[src/rtl/nib_add_seq.sv]
// nib_add_seq: round-robin sequencer serialising WIDTH-bit adds through a shared 4-bit adder (NIB_ADD_SEQ_SUBTRACT_EN adds a-b mode)
module nib_add_seq #(
    parameter int WIDTH = 16
) (
    input  logic             clk,
    input  logic             rst_n,
    input  logic             req0,
    input  logic             req1,
    input  logic [WIDTH-1:0] a0,
    input  logic [WIDTH-1:0] b0,
    input  logic [WIDTH-1:0] a1,
    input  logic [WIDTH-1:0] b1,
    input  logic             cin0,
    input  logic             cin1,
`ifdef NIB_ADD_SEQ_SUBTRACT_EN
    input  logic             sub0,
    input  logic             sub1,
`endif
    output logic             gnt0,
    output logic             gnt1,
    output logic             busy,
    output logic             done,
    output logic             done_id,
    output logic [WIDTH-1:0] sum,
    output logic             c_out,
    output logic [3:0]       fa_a,
    output logic [3:0]       fa_b,
    output logic             fa_cin,
    input  logic [3:0]       fa_sum,
    input  logic             fa_cout
);
    localparam int NIB = WIDTH / 4;
    localparam int NW = NIB > 1 ? $clog2(NIB) : 1;

    typedef enum logic [1:0] {IDLE, RUN, DONE} state_t;

    state_t           state, state_nxt;
    logic [WIDTH-1:0] a_r, b_r, res, res_nxt;
    logic [NW-1:0]    nib;
    logic             carry, sub_r, id_r, prio1, pick1, last, sub_w0, sub_w1;

`ifdef NIB_ADD_SEQ_SUBTRACT_EN
    assign sub_w0 = sub0;
    assign sub_w1 = sub1;
`else
    assign sub_w0 = 1'b0;
    assign sub_w1 = 1'b0;
`endif

    // req1 wins when alone, or when both are up and req0 won last time
    assign pick1 = req1 && (!req0 || prio1);
    assign last  = nib == NW'(NIB - 1);
    assign busy  = state != IDLE;
    assign done  = state == DONE;

    // state register
    always_ff @(posedge clk or negedge rst_n) begin
        if (!rst_n) state <= IDLE;
        else        state <= state_nxt;
    end

    // next state, adder operand muxing, and the result with the current nibble merged in
    always_comb begin
        state_nxt           = state;
        res_nxt             = res;
        res_nxt[nib*4 +: 4] = fa_sum;
        fa_a                = 4'd0;
        fa_b                = 4'd0;
        fa_cin              = 1'b0;
        case (state)
            IDLE: state_nxt = (req0 || req1) ? RUN : IDLE;
            RUN: begin
                state_nxt = last ? DONE : RUN;
                fa_a      = a_r[nib*4 +: 4];
                fa_b      = sub_r ? ~b_r[nib*4 +: 4] : b_r[nib*4 +: 4];
                fa_cin    = carry;
            end
            default: state_nxt = IDLE;
        endcase
    end

    // grant/operand latch in IDLE, nibble capture in RUN, result publish on the last nibble
    always_ff @(posedge clk or negedge rst_n) begin
        if (!rst_n) begin
            a_r     <= '0;
            b_r     <= '0;
            res     <= '0;
            nib     <= '0;
            carry   <= 1'b0;
            sub_r   <= 1'b0;
            id_r    <= 1'b0;
            prio1   <= 1'b0;
            gnt0    <= 1'b0;
            gnt1    <= 1'b0;
            sum     <= '0;
            c_out   <= 1'b0;
            done_id <= 1'b0;
        end else begin
            gnt0 <= 1'b0;
            gnt1 <= 1'b0;
            if (state == IDLE && (req0 || req1)) begin
                a_r   <= pick1 ? a1 : a0;
                b_r   <= pick1 ? b1 : b0;
                sub_r <= pick1 ? sub_w1 : sub_w0;
                carry <= pick1 ? (sub_w1 || cin1) : (sub_w0 || cin0);
                id_r  <= pick1;
                prio1 <= !pick1;
                gnt0  <= !pick1;
                gnt1  <= pick1;
                nib   <= '0;
            end
            if (state == RUN) begin
                res   <= res_nxt;
                carry <= fa_cout;
                nib   <= nib + 1'b1;
                if (last) begin
                    sum     <= res_nxt;
                    c_out   <= fa_cout;
                    done_id <= id_r;
                end
            end
        end
    end
endmodule
[config.mk]
export PLATFORM = ihp-sg13g2
export DESIGN_NAME = nib_add_seq
export DESIGN_NICKNAME = d
export VERILOG_FILES = /design/src/rtl/nib_add_seq.sv
export SDC_FILE = /design/constraint.sdc
export NUM_CORES = 1
export LEC_CHECK = 0
export BUFFER_PORTS_ARGS = -buffer_cell sg13g2_buf_4
export CAP_MARGIN = 0
export CELL_PAD_IN_SITES_DETAIL_PLACEMENT = 1
export CELL_PAD_IN_SITES_GLOBAL_PLACEMENT = 1
export CORE_MARGIN = 20
export CORE_UTILIZATION = 46
export CTS_BUF_LIST = sg13g2_buf_8
export DETAILED_ROUTE_END_ITERATION = 7
export HOLD_SLACK_MARGIN = 0.02
export PLACE_DENSITY = 0.93
export SYNTH_ARGS = -nofsm -noshare
export SYNTH_HDL_FRONTEND = slang
export SYNTH_SLANG_ARGS = --single-unit
[constraint.sdc]
create_clock -name clk -period 2.3 [get_ports clk]
set_clock_uncertainty 0.05 [all_clocks]
set_input_delay 0.115 -clock clk [delete_from_list [all_inputs] [get_ports clk]]
set_output_delay 0.115 -clock clk [all_outputs]
set_load 0.05 [all_outputs]
==> results.json, run 1 <==
{
  "antenna_found_initial": 0,
  "wl_metal4_um": 666,
  "critPathLaunchType": "flop",
  "nFillCells": 692,
  "initial_core_util_pct": 47.6,
  "path_class": "flop to output port",
  "drv_fanout": 1,
  "crit_arrival_ps": 1450,
  "syn_area_um2": 5890,
  "hold_viol": 0,
  "drc": 0,
  "cp.required_ps": 2130,
  "port-buffer-count": 105,
  "total_power_mw": 5.81,
  "ir_drop_mv": 12.3,
  "grt_pass1_vias": 3043,
  "die_area_um2": 23500,
  "cts_setup_buffers": 0,
  "holdCritPathClass": "primary input to flop",
  "ys.flop_type": "dfrbpq_1",
  "gr-usage-all-layers_pct": 10.0,
  "drtIter0Drc": 260,
  "die_h_um": 153,
  "grt_pass1_wl_mm": 25.2,
  "max_slew_margin_pct": 86.6,
  "slowest_delay_ps": 350,
  "avgSynthCellArea_um2": 22.6,
  "wl_metal3_mm": 6.95,
  "n_tap_cell": 0,
  "dp_hpwl_mm": 10.9,
  "outcome": "complete, but fails checks",
  "cts.sinks": 71,
  "wl_per_cell_um": 39.3,
  "ys.warnings.count": 1,
  "avgViaCountPerCell": 6.47,
  "finalMaxSlewViolations": 0,
  "ys_seq_area_share_pct": 59.1,
  "antenna_cells": 0,
  "path_clk_slew_ps": 30,
  "setup_viol": 0,
  "synth_commonest_cells": "dfrbpq_1, nand2_1, mux2_1, a22oi_1, buf_8",
  "setup_ws_ps": 689,
  "rsz0062_at_grt": "false",
  "overflow": 0,
  "ys_ff_latch": 71,
  "violations": "fanout limit",
  "hold_depth": 3,
  "num_vias": 2783,
  "die_w_um": 153,
  "drt_wl_total_mm": 16.9,
  "seqCellArea_um2": 3480,
  "synth.top_cell.area_share_pct": 59.1,
  "maxCapViolations": 0,
  "cts_tree": "built",
  "firstDrtPassIters": 4,
  "p_leak_nw": 294,
  "drtAntennaViolNets": 0,
  "core-area_um2": 12400,
  "tightest_slew_ps": 336,
  "multi_input_area_um2": 2070,
  "synth_cells": 261,
  "drive_gt1_share_pct": 30.5,
  "num_rows": 29,
  "fmax_ghz": 0.621,
  "placed_cells": 378,
  "synth.largest_area_cell": "dfrbpq_1",
  "fin_crit_sh_pct": 70.1,
  "clockBufferDepth": 2,
  "place_ws_ps": 961,
  "syn_nets": 336,
  "nNetsFinal": 498,
  "power_density_nw_per_um2": 711,
  "fin_crit_ps": 1610,
  "htree_levels": 4,
  "finalNonFillerCells": 430,
  "end_kind": "output port",
  "yosysMostFrequentCell": "dfrbpq_1",
  "cp_cell_sequence": "buf_1, mux4_1, and2_1, buf_4",
  "clockRootBuffer": "buf_8",
  "clk_latency_ps": 230,
  "synth_cell_types": 24,
  "cpMaxStageDelayCell": "buf_1",
  "top_layer": "Metal4",
  "fin_tns_setup_ps": 0,
  "syn_to_final_growth_pct": 38.8,
  "cts_buffers": 17,
  "gp_congestion": 0.597,
  "crit_path_max_fanout": 8,
  "metal2Wirelength_mm": 9.28,
  "reg2reg_depth": 7,
  "grt_max_degree": 17,
  "synth.area.top_cells": "dfrbpq_1, mux2_1, nand2_1",
  "ios": 106
}
==> metal layers <==
| layer | GRT usage [%] | up-vias |
|---|---|---|
| Metal2 | 26.7 | 1372 |
| Metal1 | - | 1323 |
| Metal3 | 14.6 | 88 |
| Metal4 | 0.507 | 0 |
| Metal5 | 0 | - |
==> worst max-delay path, delay by kind of cell (launching register included) <==
family        cells  cell delay [ps]
flops             1              340
simple gates      1               90
mux               1              320
buf+inv           2              460
==> flip-flops by register name, indices dropped and copies added, names as in the netlist <==
signal,flops
a_r,16
b_r,16
sum,16
res,12
nib,2
state,2
c_out,1
carry,1
done_id,1
gnt0,1
gnt1,1
id_r,1
prio1,1
==> final timing paths <==
| kind | slack [ps] | start | end |
|---|---|---|---|
| setup / recovery | 690 | nib[0] | fa_a[0] |
| hold / removal | 20 | a0[13] | a_r[13] |
| setup reg to reg | 810 | state[1] | a_r[14] |
| hold reg to reg | 270 | id_r | id_r |
| max in group asynchronous | 1390 | rst_n | b_r[11] |
| min in group asynchronous | 50 | rst_n | a_r[14] |
==> cell type report <==
class                      instances  area share [%]
clock buffer                      17            4.90
clock inverter                     9           0.599
inverter                           5           0.355
multi-input combinational        169            25.3
sequential                        71            42.5
timing repair buffer             159            26.3
==> power by group <==
part	switching (mW)	internal (mW)	total, mW
logic	1.15	0.975	2.13
clock network	0.347	0.549	0.895
registers	0.284	2.50	2.79
==> cell families (layout without fill, tap and decap cells) <==
logic type | Yosys count | after routing | share of synthesized area, %
and+or+nand+nor | 87 | 87 | 12.2
buffers and inverters | 21 | 190 | 5.85
DFF | 71 | 71 | 59.1
AOI/OAI and AO/OA | 40 | 40 | 7.28
muxes | 42 | 42 | 15.6
==> cells in the final DEF (no fill, tap or decap) <==
master,n
a21oi_1,2
and2_1,11
buf_8,17
mux4_1,8
or2_1,1
buf_2,1
and3_1,1
nand2b_1,2
nor2_2,1
nand2_2,1
inv_2,1
nor3_2,4
nor2b_1,2
dfrbpq_1,71
nand2_1,61
nor2b_2,1
inv_1,13
a21o_1,3
o21ai_1,4
nor2_1,1
nor3_1,1
mux2_1,34
buf_1,27
dlygate4sd3_1,26
buf_4,105
a22oi_1,31
==> per-stage QoR <==
step | util, % | hold slack [ps] | area (um^2)
after CTS | 66.1 | 21.8 | 8180
after global placement | 59.1 | 222 | 7300
final | 66.1 | 21.8 | 8180
after floorplan | - | 159 | 5890
after detailed placement | 59.1 | 226 | 7300
after global routing | 66.1 | 21.4 | 8180
==> timing repair <==
action                    in CTS  in global routing
hold buffers                  26                  0
resized for setup              0                  0
hold endpoints to repair      26                  0
Power figures use the tool's default switching activity.
==> run 2: changes to the inputs <==
--- a/config.mk
+++ b/config.mk
@@ -10,11 +10,11 @@
 export CELL_PAD_IN_SITES_DETAIL_PLACEMENT = 1
 export CELL_PAD_IN_SITES_GLOBAL_PLACEMENT = 1
 export CORE_MARGIN = 20
-export CORE_UTILIZATION = 46
+export CORE_UTILIZATION = 39
 export CTS_BUF_LIST = sg13g2_buf_8
 export DETAILED_ROUTE_END_ITERATION = 7
 export HOLD_SLACK_MARGIN = 0.02
-export PLACE_DENSITY = 0.93
+export PLACE_DENSITY = 0.84
 export SYNTH_ARGS = -nofsm -noshare
 export SYNTH_HDL_FRONTEND = slang
 export SYNTH_SLANG_ARGS = --single-unit
==> constraint.sdc (replaced) <==
create_clock -name clk -period 1.35 [get_ports clk]
set_clock_uncertainty 0.05 [all_clocks]
set_input_delay 0.0675 -clock clk [delete_from_list [all_inputs] [get_ports clk]]
set_output_delay 0.0675 -clock clk [all_outputs]
set_load 0.05 [all_outputs]
==> results.json, run 2 (synthesized netlist as in run 1, its figures left out) <==
{
  "drtAntennaViolNets": 0,
  "htree_levels": 4,
  "placed_cells": 384,
  "die_w_um": 163,
  "antenna_found_initial": 0,
  "clockRootBuffer": "buf_8",
  "design_area_um2": 9010,
  "ios": 106,
  "cts.sinks": 71,
  "dp_hpwl_mm": 10.8,
  "path_clk_slew_ps": 30,
  "finalMaxSlewViolations": 0,
  "finalNonFillerCells": 487,
  "p_seq_share_pct": 46.6,
  "total_power_mw": 10.1,
  "violations": "fanout limit, setup timing",
  "gr-usage-all-layers_pct": 8.96,
  "antenna_cells": 0,
  "wl_per_cell_um": 35.5,
  "drtIter0Drc": 174,
  "num_vias": 2907,
  "drv_fanout": 1,
  "core-area_um2": 14300,
  "avgViaCountPerCell": 5.97,
  "p_comb_share_pct": 38.1,
  "die_h_um": 163,
  "swShare_pct": 30.1,
  "syn_to_final_growth_pct": 52.9,
  "crit_arrival_ps": 1410,
  "maxCapViolations": 0,
  "tightest_slew_ps": 328,
  "cts_tree": "built",
  "firstDrtPassIters": 4,
  "cts_buffers": 17,
  "port-buffer-count": 105,
  "hold_viol": 0,
  "setup_viol": 1,
  "worst_hold_slack_ps": 82.4,
  "holdCritPathClass": "primary input to flop",
  "clkPwrFrac_pct": 15.2,
  "grt_pass1_wl_mm": 25.5,
  "p_leak_nw": 375,
  "overflow": 0,
  "final_cell_mix": "buf_4, dfrbpq_1, dlygate4sd3_1, nand2_1, buf_1",
  "setup_ws_ps": -5.36,
  "power_density_nw_per_um2": 1120,
  "fin_tns_setup_ps": -5.36,
  "end_kind": "flop",
  "num_rows": 31,
  "cp.required_ps": 1410,
  "path_class": "flop to flop",
  "outcome": "complete, but fails checks",
  "n_tap_cell": 0,
  "max_slew_margin_pct": 86.9,
  "ir_drop_mv": 14.1,
  "fin_crit_ps": 1360,
  "reg_top3": "a_r x16, b_r x16, sum x16",
  "drc": 0,
  "drive_gt1_share_pct": 28.5,
  "drt_wl_total_mm": 17.3,
  "grt_pass1_vias": 3170,
  "hold_start": "a1[15]",
  "grt_max_degree": 17,
  "gp_congestion": 0.593,
  "fin_crit_sh_pct": 100,
  "crit_path_max_fanout": 7,
  "crit_start": "state[0]",
  "die_area_um2": 26500,
  "r2r_slack_ps": -5,
  "nFillCells": 834,
  "clockBufferDepth": 2,
  "clk_latency_ps": 230,
  "initial_core_util_pct": 41.1,
  "switchingPower_mw": 3.04,
  "final_common_cell": "buf_4",
  "critPathLaunchType": "flop",
  "p_int_mw": 7.03,
  "nNetsFinal": 555,
  "fmax_ghz": 0.738,
  "placed_cell_area_um2": 7360,
  "r2r_start": "state[0]"
}
run 2: changes by cell type in the layout (fill, tap and decap cells not counted):
cell and change:
dlygate4sd3_1 +41, buf_1 +10, buf_2 +3, buf_4 +2, buf_8 +1, dfrbpq_1 -1
dfrbpq_2 +1, nand2_1 -1, nand2_2 +1
run 2: path summary, 6_finish.rpt:
| path | endpoint | depth (start not counted) |
|---|---|---|
| worst max-delay path | a_r[4] | 6 |
| worst min-delay path | a_r[15] | 3 |
| worst max register to register | a_r[4] | 6 |
| worst min register to register | res[10] | 1 |
| max in group asynchronous | b_r[14] | 4 |
| min in group asynchronous | a_r[3] | 2 |
run 2: through the flow:
step                worst slack, ps  util [%]
global placement                212      51.3
floorplan                       325         -
global route                  -56.1      62.8
finish                        -5.36      62.8
CTS                            36.6      62.1
detailed placement              165      51.3
run 2: power groups by stage:
stage / Sequential [mW] / Clock [mW] / Combinational [mW]
finish: 4.69 / 1.54 / 3.84
global route: 4.78 / 1.62 / 4.05
CTS: 4.68 / 1.53 / 3.67
detailed placement: 4.70 / 0 / 3.49
global placement: 4.67 / 0 / 3.42
floorplan: 5.00 / 0 / 2.11
run 2: metal layers:
layer,vias to the layer above,wire length [um],track usage [%]
Metal1,1440,-,-
Metal5,-,0,0
Metal4,0,593,0.294
Metal2,1376,9530,23.9
Metal3,91,7170,12.9
run 2: area by class of cell:
cell class,count,area (um^2),area share (%)
sequential,71,3480,38.6
timing repair buffer,216,2980,33.0
multi-input combinational,169,2070,23.0
clock buffer,17,401,4.45
clock inverter,9,49.0,0.544
inverter,5,29.0,0.322
run 2: worst max-delay path, stage by stage (launching register included):
cell and delay, ps:
dfrbpq_1 200, nor2_2 120, inv_2 70, nor3_2 230, a22oi_1 120, nand2_1 70
dlygate4sd3_1 380
run 2: timing repair:
| action | 4_1_cts | 5_1_grt |
|---|---|---|
| setup endpoints to repair | 0 | 6 |
| hold buffers | 67 | 0 |
| hold endpoints to repair | 50 | 0 |
| setup buffers | 0 | 10 |
| gates resized for setup | 0 | 3 |
==> run 3: changes to the inputs <==
--- a/config.mk
+++ b/config.mk
@@ -13,6 +13,7 @@
 export CORE_UTILIZATION = 39
 export CTS_BUF_LIST = sg13g2_buf_8
 export DETAILED_ROUTE_END_ITERATION = 7
+export GPL_TIMING_DRIVEN = 0
 export HOLD_SLACK_MARGIN = 0.02
 export PLACE_DENSITY = 0.84
 export SYNTH_ARGS = -nofsm -noshare
==> results.json, run 3 (synthesized netlist as in run 1, its figures left out) <==
{
  "gr-usage-metal2_pct": 24.1,
  "cp_num_buf_inv": 4,
  "grt_max_degree": 17,
  "placed_cell_area_um2": 7600,
  "overflow": 0,
  "fin_crit_sh_pct": 97.4,
  "reg2reg_depth": 8,
  "n_tap_cell": 0,
  "clockBufferDepth": 2,
  "nNetsFinal": 552,
  "design_area_um2": 9190,
  "cp_top_family": "buffers and inverters",
  "finalMaxSlewViolations": 0,
  "drv_fanout": 1,
  "busiest_layer": "Metal2",
  "grt_pass1_wl_mm": 26.7,
  "whs_endpoint": "b_r[14]",
  "drive_gt1_share_pct": 31.8,
  "tightest_slew_ps": 288,
  "gp_congestion": 0.591,
  "syn_to_final_growth_pct": 56.0,
  "ios": 106,
  "gr-usage-all-layers_pct": 9.34,
  "ir_drop_mv": 10.9,
  "p_leak_nw": 371,
  "antenna_found_initial": 0,
  "grt.metal3_usage_pct": 13.8,
  "num_vias": 2939,
  "cpMaxStageDelayCell": "dfrbpq_2",
  "crit_top_cell": "buf_8",
  "max_slew_margin_pct": 88.5,
  "die_h_um": 163,
  "initial_core_util_pct": 41.1,
  "r2r_slack_ps": 40,
  "power_density_nw_per_um2": 1130,
  "die_area_um2": 26500,
  "placed_cells": 391,
  "final_common_cell": "buf_4",
  "cp_cell_sequence": "nor2_2, inv_2, nor3_2, buf_8, buf_8, buf_1, a22oi_1, nand2_1",
  "nFillCells": 817,
  "grt_pass1_vias": 3347,
  "clk_latency_ps": 230,
  "num_rows": 31,
  "setup_viol": 0,
  "path_clk_slew_ps": 30,
  "finalNonFillerCells": 484,
  "holdCritPathClass": "primary input to flop",
  "use_metal4_pct": 0.743,
  "fin_crit_ps": 1310,
  "hold_start": "b1[14]",
  "antenna_cells": 0,
  "path_class": "flop to flop",
  "dp_hpwl_mm": 11.5,
  "die_w_um": 163,
  "violations": "fanout limit",
  "outcome": "complete, but fails checks",
  "slowest_delay_ps": 190,
  "cp.required_ps": 1400,
  "reg_top3": "a_r x16, b_r x16, sum x16",
  "crit_arrival_ps": 1370,
  "htree_levels": 4,
  "drt_wl_total_mm": 18.1,
  "hold_viol": 0,
  "r2r_start": "state[0]",
  "avgViaCountPerCell": 6.07,
  "clockRootBuffer": "buf_8",
  "cts.sinks": 71,
  "final_cell_mix": "buf_4, dfrbpq_1, dlygate4sd3_1, nand2_1, mux2_1",
  "port-buffer-count": 105,
  "worst_hold_slack_ps": 52.7,
  "drtIter0Drc": 189,
  "crit_path_max_fanout": 8,
  "wl_per_cell_um": 37.5,
  "maxCapViolations": 0,
  "total_power_mw": 10.4,
  "fmax_ghz": 0.761,
  "end_kind": "flop",
  "core-area_um2": 14300,
  "critPathLaunchType": "flop",
  "cts_buffers": 17,
  "cts_tree": "built",
  "r2r_end": "b_r[14]",
  "drc": 0,
  "drtAntennaViolNets": 0,
  "firstDrtPassIters": 4,
  "hold_depth": 3
}
-- run 3: changes by cell type in the layout (fill, tap and decap cells not counted), sizes merged --
cell / delta
dlygate4sd3: -3
-- run 3: worst max-delay path by stage --
| stage | startpoint | end | cells past startpoint |
|---|---|---|---|
| 2_1_floorplan | state[1] | b_r[12] | 6 |
| 3_3_place_gp | nib[0] | fa_a[2] | 4 |
| 3_5_place_dp | state[1] | a_r[15] | 7 |
| 4_1_cts | nib[0] | fa_a[1] | 5 |
| 5_1_grt | state[0] | a_r[4] | 8 |
| 6_report | state[0] | b_r[14] | 8 |
-- run 3: tightest hold or removal path, cell delays in order --
cell and delay (ps):
buf_4 70, a22oi_1 70, nand2_1 60
-- run 3: where the power goes --
| group | switching (mW) | total [mW] | internal (mW) |
|---|---|---|---|
| Sequential | 0.420 | 4.69 | 4.27 |
| Clock | 0.608 | 1.54 | 0.935 |
| Combinational | 2.11 | 4.12 | 2.01 |
-- run 3: repair_timing --
action	CTS	global route
endpoints found under the hold margin	47	0
gates resized for setup	4	8
cloned	0	0
endpoints found under the setup margin	18	38
setup buffers	0	3
pin swaps	0	5
hold buffers	65	0
-- run 3: layout make-up --
class | instances | area (um^2) | share of cell area (%)
inverters | 5 | 29.0 | 0.316
multi-input cells | 169 | 2070 | 22.6
clock inverters | 9 | 49.0 | 0.533
clock buffers | 17 | 401 | 4.36
plain buffers | 16 | 318 | 3.46
repair buffers | 197 | 2840 | 30.9
flip-flops and latches | 71 | 3480 | 37.9
-- run 3: metal layers --
metal	wire, um	part of all wire, %
Metal3	7580	42
Metal4	962	5.3
Metal2	9570	53
Metal5	31	0.17
-- run 3: metrics by stage --
stage	setup TNS [ps]	worst slack [ps]	utilization, %
floorplan	0	325	-
global placement	0	286	51.7
detailed placement	-179	-47.5	53.0
CTS	0	2.79	63.6
global route	-43.8	-24.4	64.1
finish	0	35.3	64.1
